**config.mk**
```make
export PLATFORM = ihp-sg13g2
export DESIGN_NAME = uart_tx_fifo
export DESIGN_NICKNAME = d
export VERILOG_FILES = /design/src/rtl/uart_tx_fifo.sv
export SDC_FILE = /design/constraint.sdc
export NUM_CORES = 1
export LEC_CHECK = 0
export BUFFER_PORTS_ARGS = -buffer_cell sg13g2_buf_2
export CAP_MARGIN = 20
export CORE_MARGIN = 20
export CORE_UTILIZATION = 45
export DETAILED_ROUTE_END_ITERATION = 16
export PLACE_DENSITY = 0.64
export SLEW_MARGIN = 20
export SYNTH_ARGS = -nofsm -noshare
export SYNTH_HDL_FRONTEND = slang
export SYNTH_SLANG_ARGS = --single-unit
```
**constraint.sdc**
```tcl
create_clock -name clock -period 3.1 [get_ports clock]
set_clock_uncertainty 0.15 [all_clocks]
set_input_delay 0.62 -clock clock [delete_from_list [all_inputs] [get_ports clock]]
set_output_delay 0.62 -clock clock [all_outputs]
set_load 0.05 [all_outputs]
```
**src/rtl/uart_tx_fifo.sv**
```systemverilog
// uart_tx_fifo: write-side character FIFO feeding an 8N1-style UART transmitter.
// Latency: a write into an empty FIFO with the line idle starts the start bit on the next edge.
// Flow: a write while full is dropped and sets a sticky overflow flag; the write path never stalls.
// Optional build macro UART_TX_SIM_ECHO_EN echoes each accepted character to the sim console.
module uart_tx_fifo #(
  parameter int CLKS_PER_BIT = 4,
  parameter int DEPTH        = 16,
  parameter int DATA_BITS    = 8,
  parameter int STOP_BITS    = 1
) (
  input  logic                   clock,
  input  logic                   reset,
  input  logic                   wr_en,
  input  logic [DATA_BITS-1:0]   wr_data,
  input  logic                   ovf_clr,
  output logic                   tx,
  output logic                   busy,
  output logic                   full,
  output logic                   empty,
  output logic [$clog2(DEPTH):0] count,
  output logic                   overflow
);

  localparam int AW = $clog2(DEPTH);
  localparam int CW = AW + 1;
  localparam int BW = $clog2(CLKS_PER_BIT);
  localparam logic [BW-1:0] BAUD_LAST = BW'(CLKS_PER_BIT - 1);
  localparam logic [2:0]    DATA_LAST = 3'(DATA_BITS - 1);
  localparam logic [2:0]    STOP_LAST = 3'(STOP_BITS - 1);

  typedef enum logic [1:0] {IDLE, START, DATA, STOP} state_t;

  // FIFO storage and bookkeeping
  logic [DATA_BITS-1:0] mem_q [DEPTH];
  logic [AW-1:0]        wr_ptr_q, rd_ptr_q;
  logic [CW-1:0]        count_q, count_d;
  logic                 ovf_q;
  logic                 push, pop;

  // Transmitter state
  state_t               state_q, state_d;
  logic [BW-1:0]        baud_q, baud_d;
  logic [2:0]           bit_q, bit_d;
  logic [DATA_BITS-1:0] shift_q, shift_d;
  logic                 tx_q, tx_d;
  logic                 baud_end;

  // full is taken from the registered count, so a same-cycle pop never rescues a write
  assign push     = wr_en && !full;
  assign baud_end = (baud_q == BAUD_LAST);

  // Occupancy next-state: simultaneous push and pop cancel out
  always_comb begin
    count_d = count_q;
    unique case ({push, pop})
      2'b10:   count_d = count_q + CW'(1);
      2'b01:   count_d = count_q - CW'(1);
      default: count_d = count_q;
    endcase
  end

  // Pointer and count registers; pointers wrap naturally since DEPTH is a power of two
  always_ff @(posedge clock) begin
    if (reset) begin
      wr_ptr_q <= '0;
      rd_ptr_q <= '0;
      count_q  <= '0;
    end else begin
      if (push) wr_ptr_q <= wr_ptr_q + AW'(1);
      if (pop)  rd_ptr_q <= rd_ptr_q + AW'(1);
      count_q <= count_d;
    end
  end

  // Storage array; contents are don't-care until written, so no reset
  always_ff @(posedge clock) begin
    if (push) mem_q[wr_ptr_q] <= wr_data;
  end

  // Sticky overflow: a dropped write wins over a clear in the same cycle
  always_ff @(posedge clock) begin
    if (reset)             ovf_q <= 1'b0;
    else if (wr_en && full) ovf_q <= 1'b1;
    else if (ovf_clr)       ovf_q <= 1'b0;
  end

`ifdef UART_TX_SIM_ECHO_EN
  // Console echo of accepted characters; does not touch the serial path
  always_ff @(posedge clock) begin
    if (!reset && push) $write("%c", wr_data);
  end
`endif

  // Transmitter state register; tx is registered here so the line never glitches
  always_ff @(posedge clock) begin
    if (reset) begin
      state_q <= IDLE;
      baud_q  <= '0;
      bit_q   <= '0;
      shift_q <= '0;
      tx_q    <= 1'b1;
    end else begin
      state_q <= state_d;
      baud_q  <= baud_d;
      bit_q   <= bit_d;
      shift_q <= shift_d;
      tx_q    <= tx_d;
    end
  end

  // Next-state: sequence START/DATA/STOP, popping the next character without an idle gap
  always_comb begin
    state_d = state_q;
    baud_d  = baud_q;
    bit_d   = bit_q;
    shift_d = shift_q;
    tx_d    = tx_q;
    pop     = 1'b0;
    unique case (state_q)
      IDLE: begin
        tx_d = 1'b1;
        if (!empty) begin
          pop     = 1'b1;
          shift_d = mem_q[rd_ptr_q];
          state_d = START;
          baud_d  = '0;
          bit_d   = '0;
          tx_d    = 1'b0;
        end
      end
      START: begin
        if (baud_end) begin
          state_d = DATA;
          baud_d  = '0;
          bit_d   = '0;
          tx_d    = shift_q[0];
        end else begin
          baud_d = baud_q + BW'(1);
        end
      end
      DATA: begin
        if (baud_end) begin
          baud_d = '0;
          if (bit_q == DATA_LAST) begin
            state_d = STOP;
            bit_d   = '0;
            tx_d    = 1'b1;
          end else begin
            bit_d   = bit_q + 3'd1;
            shift_d = shift_q >> 1;
            tx_d    = shift_q[1];
          end
        end else begin
          baud_d = baud_q + BW'(1);
        end
      end
      STOP: begin
        if (baud_end) begin
          baud_d = '0;
          if (bit_q == STOP_LAST) begin
            bit_d = '0;
            if (!empty) begin
              pop     = 1'b1;
              shift_d = mem_q[rd_ptr_q];
              state_d = START;
              tx_d    = 1'b0;
            end else begin
              state_d = IDLE;
              tx_d    = 1'b1;
            end
          end else begin
            bit_d = bit_q + 3'd1;
          end
        end else begin
          baud_d = baud_q + BW'(1);
        end
      end
      default: begin
        state_d = IDLE;
        tx_d    = 1'b1;
      end
    endcase
  end

  // Outputs: status flags decoded from registered state only
  always_comb begin
    tx       = tx_q;
    busy     = (state_q != IDLE);
    full     = (count_q == CW'(DEPTH));
    empty    = (count_q == '0);
    count    = count_q;
    overflow = ovf_q;
  end

endmodule

```
* Yosys cells after proc, flatten, opt, wreduce, memory -nomap -nowiden *
Memories as Yosys holds them, arrays and structs flattened. A register that Yosys moved wholly into a read port is not among the register bits.
Cells that the tools add are included.

storage, ports and cells
  bits in registers = 30
  bits in latches = 0
  RAM bits = 128
  ROM bits = 0
  bits of input ports = 12
  output and inout port bits = 10
  logic and storage cells = 88
  memories kept = 1

memories
  memory  words  bits a word  rd ports  clocked after memory_dff  write ports  RTL line  RTL
  mem_q   16     8            1         1                         1            34        logic [DATA_BITS-1:0] mem_q [DEPTH];

cells by class
  add/subtract/negate cells = 6
  multiply operators = 0
  div/mod/pow operators = 0
  $lt $le $gt $ge = 0
  equal/unequal tests = 15
  shift operators = 0
  multiplexer cells = 42
  bitwise gates (word level) = 0
  reduce and logical (&&, ||, !) cells = 15

operator list
  operator               count
  $mux W8                5
  $pmux W8 S3            1
  $mux W3                6
  $mux W2                8
  $mux W1                14
  $ne A2 B2 Y1 const B   7
  $pmux W3 S4            1
  $pmux W5 S2            1
  $add A4 B1 Y4 const B  2
  $eq A2 B2 Y1 const B   4
  $mux W4                2
  $pmux W2 S4            1
  $reduce_and A4 Y1      2
  $reduce_and A6 Y1      1
  $reduce_bool A2 Y1     3
  $add A5 B1 Y5 const B  1
  $eq A5 B5 Y1 const B   1
  $logic_not A5 Y1       1
  $reduce_and A5 Y1      1
  $sub A5 B1 Y5 const B  1
  $eq A2 B1 Y1 const B   2
  $pmux W1 S4            1
  $pmux W2 S2            1
  $add A3 B1 Y3 const B  1
  9 further kinds        10

* Longest topological paths before layout *
Gate-level depths: netlist (run 1).

  depth after elaboration = 7
  gate-level depth with buffers = 9
  depth with buffers taken out = 7

* Least setup slack after synthesis (run 1) *
OpenSTA, ideal clock, no wires.

  kind = register to register
  start = reg count_q[0], in the netlist count[0]
  end = mem mem_q[15][0]
  setup time = 0.122 ns
  data arrival time = 1.455 ns
  data required time = 2.828 ns
  slack = 1.372 ns
  stages on the path, launching flop included = 10
  period minus slack after synthesis = 1.728 ns
  cell sequence = dfrbpq_1 > buf_8 > nor4_2 > and2_1 > buf_4 > nor2_2 > nand3_1 > nor3_2 > buf_8 > mux2_1

on the way
  word-level cells in the longest chain between the ends = 5

RTL lines
  element                        RTL line  RTL
  from (decl)                    36        logic [CW-1:0] count_q, count_d;
  from (signal assigned)         71        count_q <= count_d;
  $eq A5 B5 Y1                   189       full = (count_q == CW'(DEPTH));
  named net full                 18        output logic full,
  $logic_not A1 Y1               49        assign push = wr_en && !full;
  $logic_and A1 B1 Y1            49
  $mux W1                        77        if (push) mem_q[wr_ptr_q] <= wr_data;
  $mux W1 (implied by the code)  77
  to (decl)                      34

The timed path passes the listed nets, and every way through them passes these cells.

* Worst setup path in the final report (run 1) *
  start = reg count_q[0], in the netlist count[0]
  end = out empty

on the way
  word-level cells in the longest chain between the ends = 1

RTL lines
  element           RTL line  RTL
  $logic_not A5 Y1  190       empty = (count_q == '0);
  to (decl)         19        output logic empty,

Every way passes these cells.

==> flow_metrics.env, run 1 <==
export IMPL_die_x_microns=217
export IMPL_drt_first_pass_iters=5
export IMPL_highest_layer="Metal4"
export IMPL_grt_max_degree=17
export IMPL_crit_path_max_fanout=8
export IMPL_ant_nets=0
export IMPL_placementRows=46
export IMPL_antenna_found_initial=0
export IMPL_cp_depth=4
export IMPL_wl_metal4_microns=459
export IMPL_cts_hold_buffers=0
export IMPL_crit_path_cell_trace="nor4_2 -> nand2_2 -> inv_2 -> buf_2"
export IMPL_cts_buffer_depth=3
export IMPL_cts_resized=0
export IMPL_wl_per_cell_microns=28.8
export IMPL_postLayoutCellArea_sq_mm=0.0166
export IMPL_io_buffers=21
export IMPL_hold_start="shift_q[2]$_SDFFE_PP0P_"
export IMPL_max_freq_mhz=473
export IMPL_worstPathArrival_ps=1350
export IMPL_period_share=0.683
export IMPL_reg2regPathDepth=6
export IMPL_cp_slowest_cell="nor4_2"
export IMPL_end_kind="output pin"
export IMPL_wl_metal3_mm=9.98
export IMPL_grt_pass1_wl_mm=35.9
export IMPL_vias=4795
export IMPL_grt_pass1_vias=5124
export IMPL_leakagePower_nw=996
export IMPL_clock_latency_ps=370
export IMPL_synthTopCellsByArea="dfrbpq_1, mux2_1, mux4_1"
export IMPL_ys_seq_area_frac=0.563
export IMPL_syn_area_sq_mm=0.0141
export IMPL_fin_total_pwr_w=0.00674
export IMPL_yosys_area_top_type_share=0.563
export IMPL_synth_largest_area_cell="dfrbpq_1"
export IMPL_viasPerCell=6.07
export IMPL_start_util=0.459
export IMPL_slowest_delay_ps=300
export IMPL_finalSetupViolCount=0
export IMPL_placed_area_sq_mm=0.0151
export IMPL_rr_startpoint="count[0]$_SDFFE_PP0P_"
export IMPL_critPathTopFamily="simple AND/OR/NAND/NOR gates"
export IMPL_holdCritPathClass="reg -> reg"
export IMPL_die_h_microns=217
export IMPL_cts_tree="built"
export IMPL_endpoint="empty"
export IMPL_drt_initial_drc_count=232
export IMPL_grt_util_all_layers=0.0661
export IMPL_areaGrowthSynthToFinish_pct=17.9
export IMPL_cts_sinks=162
export IMPL_worst_path_buf_inv=2
export IMPL_diodes=0
export IMPL_reg2reg_slack_ps=1150
export IMPL_slew_violations=0
export IMPL_cap_violations=0
export IMPL_overflow=0
export IMPL_fillers=1565
export IMPL_powerDensity_mw_per_mm2=406
export IMPL_peakVddDrop_v=0.00613
export IMPL_metal2Wirelength_mm=12.3
export IMPL_wl_mm=22.8
export IMPL_synth_distinct_cells=36
export IMPL_finalHoldViolCount=0
export IMPL_placeableCoreArea_sq_mm=0.0307
export IMPL_crit_start="count[0]$_SDFFE_PP0P_"
export IMPL_cts_buffers=49
export IMPL_regToRegEndpoint="mem_q[6][2]$_DFFE_PP_"
export IMPL_syn_area_per_cell_sq_um=24.2
export IMPL_post_route_min_period_ps=2120
export IMPL_synth_seq_cells=162
export IMPL_synthCells=581
export IMPL_outcome="finished, violations left"
export IMPL_num_io_pins=22
export IMPL_clockRootBuffer="buf_8"
export IMPL_cts_max_level=5
export IMPL_die_area_sq_mm=0.0471
export IMPL_tightest_slew_ps=682
export IMPL_fin_nets=802
export IMPL_clkSlewWorstSetupHoldPaths_ps=30
export IMPL_finalSetupTns_ps=0
export IMPL_rsz0062_at_grt="false"
export IMPL_crit_type="reg -> out"
export IMPL_final_util=0.541
export IMPL_start_kind="flop"
export IMPL_drive_gt1_frac=0.104
export IMPL_drv_fanout=1
export IMPL_place_congestion=0.511
export IMPL_critPathRequiredTime_ps=2330
export IMPL_nWellTaps=0
export IMPL_maxSlewHeadroom=0.728
export IMPL_ys_warnings_count=1
export IMPL_violations="max-fanout violations"
export IMPL_dp_hpwl_mm=16.7
export IMPL_cts_setup_buffers=0
export IMPL_drc=0
-- metrics by stage --
stage,std cells,worst slack [ps],hold WS [ps]
after floorplan,742,1370,132
after global placement,739,1020,144
after detailed placement,739,972,148
after CTS,790,941,156
after global routing,790,830,171
final,790,984,158
-- how the worst min path moves through the flow --
stage,to,depth (start not counted)
floorplan,shift_q[0]$_SDFFE_PP0P_,2
global placement,shift_q[2]$_SDFFE_PP0P_,2
detailed placement,shift_q[4]$_SDFFE_PP0P_,2
CTS,shift_q[4]$_SDFFE_PP0P_,2
global route,shift_q[3]$_SDFFE_PP0P_,2
finish,shift_q[2]$_SDFFE_PP0P_,2
-- per-layer routing --
layer / global-route usage / vias up
Metal5: 0 / -
Metal4: 0.000187 / 0
Metal3: 0.105 / 76
Metal2: 0.166 / 2200
Metal1: - / 2519
-- worst register-to-register path, stage delays in order, from the launching register on --
cell	delay (ps)
dfrbpq_1	290
nor4_2	130
and2_1	140
nand2b_1	180
nor3_2	160
nand3_1	520
mux2_1	260
-- cells by family after synthesis --
kind of cell	after synthesis	share of synthesized area
compound gates	64	0.0491
xor+xnor	8	0.00824
buf+inv	75	0.0500
flops	162	0.563
mux	168	0.263
other cells	1	0.000515
simple gates	103	0.0656
-- layout make-up --
type | instances | area, sq um | share of cell area
sequential | 162 | 7940 | 0.478
multi-input combinational | 343 | 5440 | 0.328
clock buffer | 49 | 1500 | 0.0906
tie | 162 | 1180 | 0.0708
timing repair buffer | 56 | 446 | 0.0269
inverter | 16 | 88.9 | 0.00536
clock inverter | 2 | 10.9 | 0.000656
-- report_power, final --
group | total, W | switching, W | internal, W
clock network | 0.00221 | 0.000679 | 0.00153
logic | 0.00108 | 0.000550 | 0.000529
registers | 0.00346 | 0.000150 | 0.00331
-- flip-flops by register name, summed over array words and instances, names as in the netlist, named ones only --
| name | cells |
|---|---|
| shift_q | 8 |
| wr_ptr_q | 4 |
| state_q | 2 |
| count | 5 |
| rd_ptr_q | 4 |
| tx | 1 |
| overflow | 1 |
| baud_q | 2 |
| mem_q | 128 |
| bit_q | 3 |
-- Yosys cell counts --
cell      number
nand2_2        1
or2_1          1
dfrbpq_1     162
nor2_2         3
buf_8          6
a21oi_2        1
nor2_1        26
buf_1         34
nand4_1        4
nand2b_1       3
a21o_1         7
and2_1         6
or4_1          1
nand2_1       24
nand3_1        9
inv_1         15
inv_2          1
xnor2_1        3
nor4_2         1
tiehi          1
mux2_1       135
buf_2          9
nor2b_1        9
or3_1          1
or2_2          1
a22oi_1       21
buf_4         10
a221oi_1       8
nand3b_1       1
a21oi_1       18
xor2_1         5
and4_1         3
nor3_2         3
o21ai_1        9
nor3_1         6
mux4_1        33
-- cells in the final DEF, fill, tap and decap left out, types with 9 or more instances in the layout --
cell / instances
mux4_1: 33
buf_16: 16
nand2_1: 24
tiehi: 162
nor2_1: 26
buf_8: 33
dfrbpq_1: 162
mux2_1: 135
buf_1: 34
a21oi_1: 18
nand3_1: 9
o21ai_1: 9
a22oi_1: 21
buf_2: 22
nor2b_1: 9
inv_1: 17
Power figures use the tool's default switching activity.
==> run 2: changes to the inputs <==
--- a/config.mk
+++ b/config.mk
@@ -5,12 +5,13 @@
 export SDC_FILE = /design/constraint.sdc
 export NUM_CORES = 1
 export LEC_CHECK = 0
+export ABC_AREA = 1
 export BUFFER_PORTS_ARGS = -buffer_cell sg13g2_buf_2
 export CAP_MARGIN = 20
 export CORE_MARGIN = 20
 export CORE_UTILIZATION = 45
 export DETAILED_ROUTE_END_ITERATION = 16
-export PLACE_DENSITY = 0.64
+export PLACE_DENSITY = 0.66
 export SLEW_MARGIN = 20
 export SYNTH_ARGS = -nofsm -noshare
 export SYNTH_HDL_FRONTEND = slang
==> constraint.sdc (replaced) <==
create_clock -name clock -period 1.9 [get_ports clock]
set_clock_uncertainty 0.15 [all_clocks]
set_input_delay 0.38 -clock clock [delete_from_list [all_inputs] [get_ports clock]]
set_output_delay 0.38 -clock clock [all_outputs]
set_load 0.05 [all_outputs]
==> run 2 against run 1 <==
Against the previous run:
- the flow still finishes with violations (max-fanout violations)
- synthesized cell count grew 58%
- sequential share of layout area shrank 2.3 points
- non-clock buffer count increased by 55
- sequential power up 63%
- hold slack lost 120 ps
- clock-buffer cell count unchanged
- area after synthesis grew 2.2%
- first-iteration DRC count rose by 28%
- largest cell class unchanged
- highest routed layer unchanged
==> flow_metrics.env, run 2 <==
export IMPL_outcome="finished, violations left"
export IMPL_violations="max-fanout violations"
export IMPL_critPathRequiredTime_ps=1370
export IMPL_cts_resized=0
export IMPL_ys_seq_area_frac=0.551
export IMPL_viasPerCell=5.57
export IMPL_start_kind="flop"
export IMPL_reg2reg_slack_ps=260
export IMPL_cts_tree="built"
export IMPL_cts_buffers=49
export IMPL_grt_max_degree=17
export IMPL_start_util=0.464
export IMPL_cp_slowest_cell="nand3_1"
export IMPL_maxSlewHeadroom=0.878
export IMPL_overflow=0
export IMPL_worstPathArrival_ps=1200
export IMPL_finalSetupViolCount=0
export IMPL_num_io_pins=22
export IMPL_use_metal3=0.130
export IMPL_top_register="mem_q"
export IMPL_syn_area_per_cell_sq_um=15.7
export IMPL_wl_mm=26.9
export IMPL_die_area_sq_mm=0.0479
export IMPL_placeableCoreArea_sq_mm=0.0310
export IMPL_vias=6597
export IMPL_die_x_microns=219
export IMPL_yosys_area_top_type_share=0.551
export IMPL_areaGrowthSynthToFinish_pct=21.2
export IMPL_max_freq_mhz=577
export IMPL_end_kind="output pin"
export IMPL_ant_nets=0
export IMPL_whs_endpoint="mem_q[3][4]$_DFFE_PP_"
export IMPL_io_buffers=21
export IMPL_grt_pass1_vias=6609
export IMPL_clock_latency_ps=380
export IMPL_yosysMostFrequentCell="o21ai_1"
export IMPL_synth_largest_area_cell="dfrbpq_1"
export IMPL_clkSlewWorstSetupHoldPaths_ps=30
export IMPL_final_common_cell="o21ai_1"
export IMPL_slew_violations=0
export IMPL_placementRows=46
export IMPL_place_congestion=0.457
export IMPL_dp_hpwl_mm=20.0
export IMPL_grt_pass1_wl_mm=41.8
export IMPL_layout_common_cells="o21ai_1, dfrbpq_1, tiehi"
export IMPL_synthCells=919
export IMPL_busiest_layer="Metal2"
export IMPL_wl_per_cell_microns=22.7
export IMPL_drive_gt1_frac=0.111
export IMPL_finalSetupTns_ps=0
export IMPL_holdCritPathClass="in -> reg"
export IMPL_die_h_microns=219
export IMPL_ys_warnings_count=1
export IMPL_crit_path_max_fanout=6
export IMPL_synth_seq_cells=162
export IMPL_reg2regPathDepth=9
export IMPL_synth_common_cells="o21ai_1, dfrbpq_1, nand2_1"
export IMPL_nWellTaps=0
export IMPL_finalHoldViolCount=0
export IMPL_largest_reg_flops=128
export IMPL_antenna_found_initial=0
export IMPL_synthTopCellsByArea="dfrbpq_1, o21ai_1, nand2_1"
export IMPL_syn_area_sq_mm=0.0144
export IMPL_rsz0062_at_grt="false"
export IMPL_drt_first_pass_iters=5
export IMPL_cts_buffer_depth=3
export IMPL_drt_initial_drc_count=298
export IMPL_period_share=0.913
export IMPL_tightest_slew_ps=305
export IMPL_cts_sinks=162
export IMPL_grt_util_all_layers=0.0755
export IMPL_crit_type="reg -> out"
export IMPL_peakVddDrop_v=0.0185
export IMPL_post_route_min_period_ps=1730
export IMPL_cap_violations=0
export IMPL_powerDensity_mw_per_mm2=650
export IMPL_hold_slack_ps=42.5
export IMPL_regToRegEndpoint="count[4]$_SDFFE_PP0P_"
export IMPL_clockRootBuffer="buf_8"
export IMPL_use_metal2=0.176
export IMPL_slowest_delay_ps=260
export IMPL_rr_startpoint="count[0]$_SDFFE_PP0P_"
export IMPL_crit_path_cell_trace="nor2_2 -> nand3_1 -> inv_1 -> buf_2"
export IMPL_whs_path_depth=3
export IMPL_use_metal4=0
export IMPL_fin_nets=1197
export IMPL_drv_fanout=1
export IMPL_hold_start="wr_data[4]"
export IMPL_diodes=0
export IMPL_synth_distinct_cells=28
export IMPL_cts_max_level=5
export IMPL_drc=0
export IMPL_synth_ff_type="dfrbpq_1"
export IMPL_leakagePower_nw=935
run 2: changes by cell type in the layout (fill, tap and decap cells not counted), sizes merged, moves of 18 or more:
| cell | delta |
|---|---|
| o21ai | +173 |
| nand2 | +155 |
| mux2 | -131 |
| nand3 | +62 |
| inv | +60 |
| a21oi | +59 |
| buf | +53 |
| nand2b | +37 |
| mux4 | -33 |
| a22oi | -18 |
run 2: repair_timing:
action                    in CTS  in global routing
setup buffers                  0                  0
hold endpoints to repair       1                  1
hold buffers                   1                  1
run 2: final cells by class:
cell class,count,area (sq um)
clock buffers,49,1500
clock inverters,2,10.9
fillers,1736,13600
inverters,76,435
multi-input cells,623,5500
flip-flops and latches,162,7940
tie cells,162,1180
repair buffers,111,891
run 2: worst max path at each step:
stage,from,endpoint,slack (ps),cells past startpoint
floorplan,count[0]$_SDFFE_PP0P_,mem_q[3][5]$_DFFE_PP_,390,10
global placement,wr_en,mem_q[3][6]$_DFFE_PP_,290,8
detailed placement,wr_en,mem_q[3][1]$_DFFE_PP_,250,8
CTS,count[0]$_SDFFE_PP0P_,empty,120,4
global route,count[0]$_SDFFE_PP0P_,empty,50,4
finish,count[0]$_SDFFE_PP0P_,empty,170,4
run 2: stage by stage:
step | instance area (sq um) | setup slack [ps] | utilization | total power (W) | std cells
after floorplan | 15600 | 386 | - | 0.00720 | 1080
after global placement | 15900 | 288 | 0.512 | 0.00769 | 1132
after detailed placement | 15900 | 254 | 0.512 | 0.00773 | 1132
after CTS | 17400 | 125 | 0.562 | 0.0114 | 1184
after global routing | 17500 | 54.5 | 0.562 | 0.0118 | 1185
final | 17500 | 166 | 0.562 | 0.0113 | 1185
run 2: cell families after synthesis:
group	synth area share
AND/OR/NAND/NOR	0.206
AO/OA/AOI/OAI	0.168
flip-flops	0.551
buffers and inverters	0.0662
multiplexers	0.00504
XOR/XNOR	0.00302
other	0.000504
run 2: per-layer routing:
layer | part of all wire | routed length [microns]
Metal5 | 0 | 0
Metal4 | 0.030 | 803
Metal3 | 0.47 | 12600
Metal2 | 0.50 | 13500
run 2: power by group:
part / switching (W) / total (W) / internal, W
clock network: 0.00113 / 0.00363 / 0.00250
registers: 0.000236 / 0.00564 / 0.00541
logic: 0.00132 / 0.00207 / 0.000745
run 2: critical path: cells and delay by family (launching register included):
kind	cells	cell delay, ps
simple gates	2	350
flops	1	230
buf+inv	2	250
==> run 3: changes to the inputs <==
--- a/config.mk
+++ b/config.mk
@@ -12,6 +12,7 @@
 export CORE_UTILIZATION = 45
 export DETAILED_ROUTE_END_ITERATION = 16
 export PLACE_DENSITY = 0.66
+export SETUP_SLACK_MARGIN = 0.3
 export SLEW_MARGIN = 20
 export SYNTH_ARGS = -nofsm -noshare
 export SYNTH_HDL_FRONTEND = slang
==> constraint.sdc (replaced) <==
create_clock -name clock -period 1.9 [get_ports clock]
set_clock_uncertainty 0.15 [all_clocks]
set_input_delay 0.095 -clock clock [delete_from_list [all_inputs] [get_ports clock]]
set_output_delay 0.095 -clock clock [all_outputs]
set_load 0.05 [all_outputs]
==> run 3 against run 2 <==
Against the previous run:
- the run still ends with max-fanout violations unresolved
- final area rose by 2.0%
- via count rose by 1.5%
- wire length rose by 0.49%
- clock power is essentially flat
- cell count rose by 2.6%
==> flow_metrics.env, run 3 (synthesis results as in run 2) <==
export IMPL_slew_violations=0
export IMPL_multi_input_area_sq_mm=0.00552
export IMPL_crit_path_cell_trace="nor2_2 -> nand3_1 -> nand2_2 -> nand3_1 -> buf_4 -> xor2_1 -> o21ai_1 -> nand2_1 -> nand2_1 -> nor2b_2"
export IMPL_die_h_microns=219
export IMPL_tightest_slew_ps=322
export IMPL_critPathTopFamily="simple AND/OR/NAND/NOR gates"
export IMPL_metal2Wirelength_mm=13.5
export IMPL_diodes=0
export IMPL_violations="max-fanout violations"
export IMPL_drv_fanout=1
export IMPL_num_io_pins=22
export IMPL_clkSlewWorstSetupHoldPaths_ps=30
export IMPL_drive_gt1_frac=0.114
export IMPL_cts_tree="built"
export IMPL_start_kind="flop"
export IMPL_grt_pass1_vias=6663
export IMPL_endpoint="count[4]$_SDFFE_PP0P_"
export IMPL_clockRootBuffer="buf_8"
export IMPL_critPathRequiredTime_ps=2000
export IMPL_grt_pass1_wl_mm=41.9
export IMPL_ant_nets=0
export IMPL_vias=6699
export IMPL_place_inst=1134
export IMPL_regArea_sq_mm=0.00794
export IMPL_reg2regPathDepth=10
export IMPL_grt_util_all_layers=0.0754
export IMPL_io_buffers=21
export IMPL_fin_total_pwr_w=0.0115
export IMPL_place_congestion=0.459
export IMPL_wl_per_cell_microns=22.2
export IMPL_worstPathArrival_ps=1650
export IMPL_period_share=0.819
export IMPL_clock_latency_ps=370
export IMPL_peakVddDrop_v=0.0138
export IMPL_finalSetupTns_ps=0
export IMPL_worst_path_buf_inv=1
export IMPL_drt_first_pass_iters=4
export IMPL_rr_startpoint="count[2]$_SDFFE_PP0P_"
export IMPL_slowest_delay_ps=210
export IMPL_nWellTaps=0
export IMPL_crit_path_max_fanout=7
export IMPL_cap_violations=0
export IMPL_areaGrowthSynthToFinish_pct=23.7
export IMPL_die_x_microns=219
export IMPL_finalNonFillerCells=1216
export IMPL_wl_mm=27.0
export IMPL_end_kind="flop"
export IMPL_viasPerCell=5.51
export IMPL_cp_slowest_cell="dfrbpq_2"
export IMPL_crit_start="count[2]$_SDFFE_PP0P_"
export IMPL_reg2reg_slack_ps=340
export IMPL_powerDensity_mw_per_mm2=644
export IMPL_comb_power_share=0.193
export IMPL_rsz0062_at_grt="false"
export IMPL_holdCritPathClass="in -> reg"
export IMPL_maxSlewHeadroom=0.871
export IMPL_highest_layer="Metal4"
export IMPL_grt_max_degree=17
export IMPL_cts_sinks=162
export IMPL_wl_metal4_microns=995
export IMPL_antenna_found_initial=0
export IMPL_largest_reg_flops=128
export IMPL_placementRows=46
export IMPL_start_util=0.464
export IMPL_power_frac_clock=0.315
export IMPL_wl_metal3_mm=12.5
export IMPL_drt_initial_drc_count=247
export IMPL_finalSetupViolCount=0
export IMPL_cts_buffer_depth=3
export IMPL_drc=0
export IMPL_cts_max_level=5
export IMPL_fillers=1733
export IMPL_overflow=0
export IMPL_finalHoldViolCount=0
export IMPL_placeableCoreArea_sq_mm=0.0310
export IMPL_switchingPower_w=0.00271
export IMPL_max_freq_mhz=643
export IMPL_final_common_cell="o21ai_1"
export IMPL_dp_hpwl_mm=20.0
export IMPL_regToRegEndpoint="count[4]$_SDFFE_PP0P_"
export IMPL_power_internal_w=0.00874
export IMPL_layout_common_cells="o21ai_1, tiehi, dfrbpq_1"
export IMPL_post_route_min_period_ps=1560
export IMPL_cts_buffers=49
export IMPL_fin_nets=1228
export IMPL_die_area_sq_mm=0.0479
export IMPL_switching_share=0.237
export IMPL_cp_depth=10
export IMPL_pwr_share_seq=0.492
export IMPL_top_register="mem_q"
export IMPL_leakagePower_nw=917
export IMPL_outcome="finished, violations left"
export IMPL_crit_type="reg -> reg"
## run 3: cell types whose count changed in the layout (fill, tap and decap cells not counted), moves of 3 or more
cell | previous run | this run
buf_1 | 75 | 98
dfrbpq_1 | 162 | 159
dlygate4sd3_1 | 2 | 11
dfrbpq_2 | 0 | 3
buf_2 | 33 | 30
## run 3: cell type report
type                    count  share of cell area
multi-input cells         623               0.310
tie cells                 162              0.0660
flip-flops and latches    162               0.446
clock inverters             2            0.000611
inverters                  76              0.0246
clock buffers              49              0.0845
repair buffers            142              0.0683
## run 3: metal layers
metal / up-vias / GRT usage
Metal4: 0 / 0
Metal1: 3604 / -
Metal3: 129 / 0.129
Metal5: - / 0
Metal2: 2966 / 0.178
## run 3: per-stage QoR
stage,worst slack (ps),utilization,instance area [sq um],hold WS (ps)
CTS,311,0.568,17600,65.9
detailed placement,247,0.513,15900,103
finish,345,0.573,17800,93.0
global placement,297,0.513,15900,104
global route,206,0.573,17800,76.1
floorplan,386,-,15600,44.4
## run 3: worst min path at each step
| stage | cells past startpoint | endpoint | start | slack [ps] |
|---|---|---|---|---|
| after floorplan | 2 | mem_q[3][0]$_DFFE_PP_ | wr_data[0] | 40 |
| after global placement | 2 | overflow$_SDFFE_PP0P_ | reset | 100 |
| after detailed placement | 2 | overflow$_SDFFE_PP0P_ | reset | 100 |
| after CTS | 3 | shift_q[5]$_SDFFE_PP0P_ | reset | 70 |
| after global routing | 3 | shift_q[5]$_SDFFE_PP0P_ | reset | 80 |
| final | 3 | shift_q[5]$_SDFFE_PP0P_ | reset | 90 |
## run 3: worst min-delay path: stages
cell           delay [ps]
dlygate4sd3_1         350
buf_2                 100
a21oi_1                40
## run 3: power by group through the flow
stage                     Combinational (W)  Clock, W  Sequential, W
after global routing                0.00248   0.00381        0.00568
after detailed placement            0.00206         0        0.00567
after global placement              0.00205         0        0.00566
after floorplan                     0.00153         0        0.00567
final                               0.00221   0.00361        0.00564
after CTS                           0.00211   0.00366        0.00563
## run 3: what timing repair did
item	in CTS	in global routing
hold buffers	11	0
endpoints found under the setup margin	5	90
endpoints found under the hold margin	83	0
resized for setup	2	11
setup buffers	1	19
pin swaps	1	9
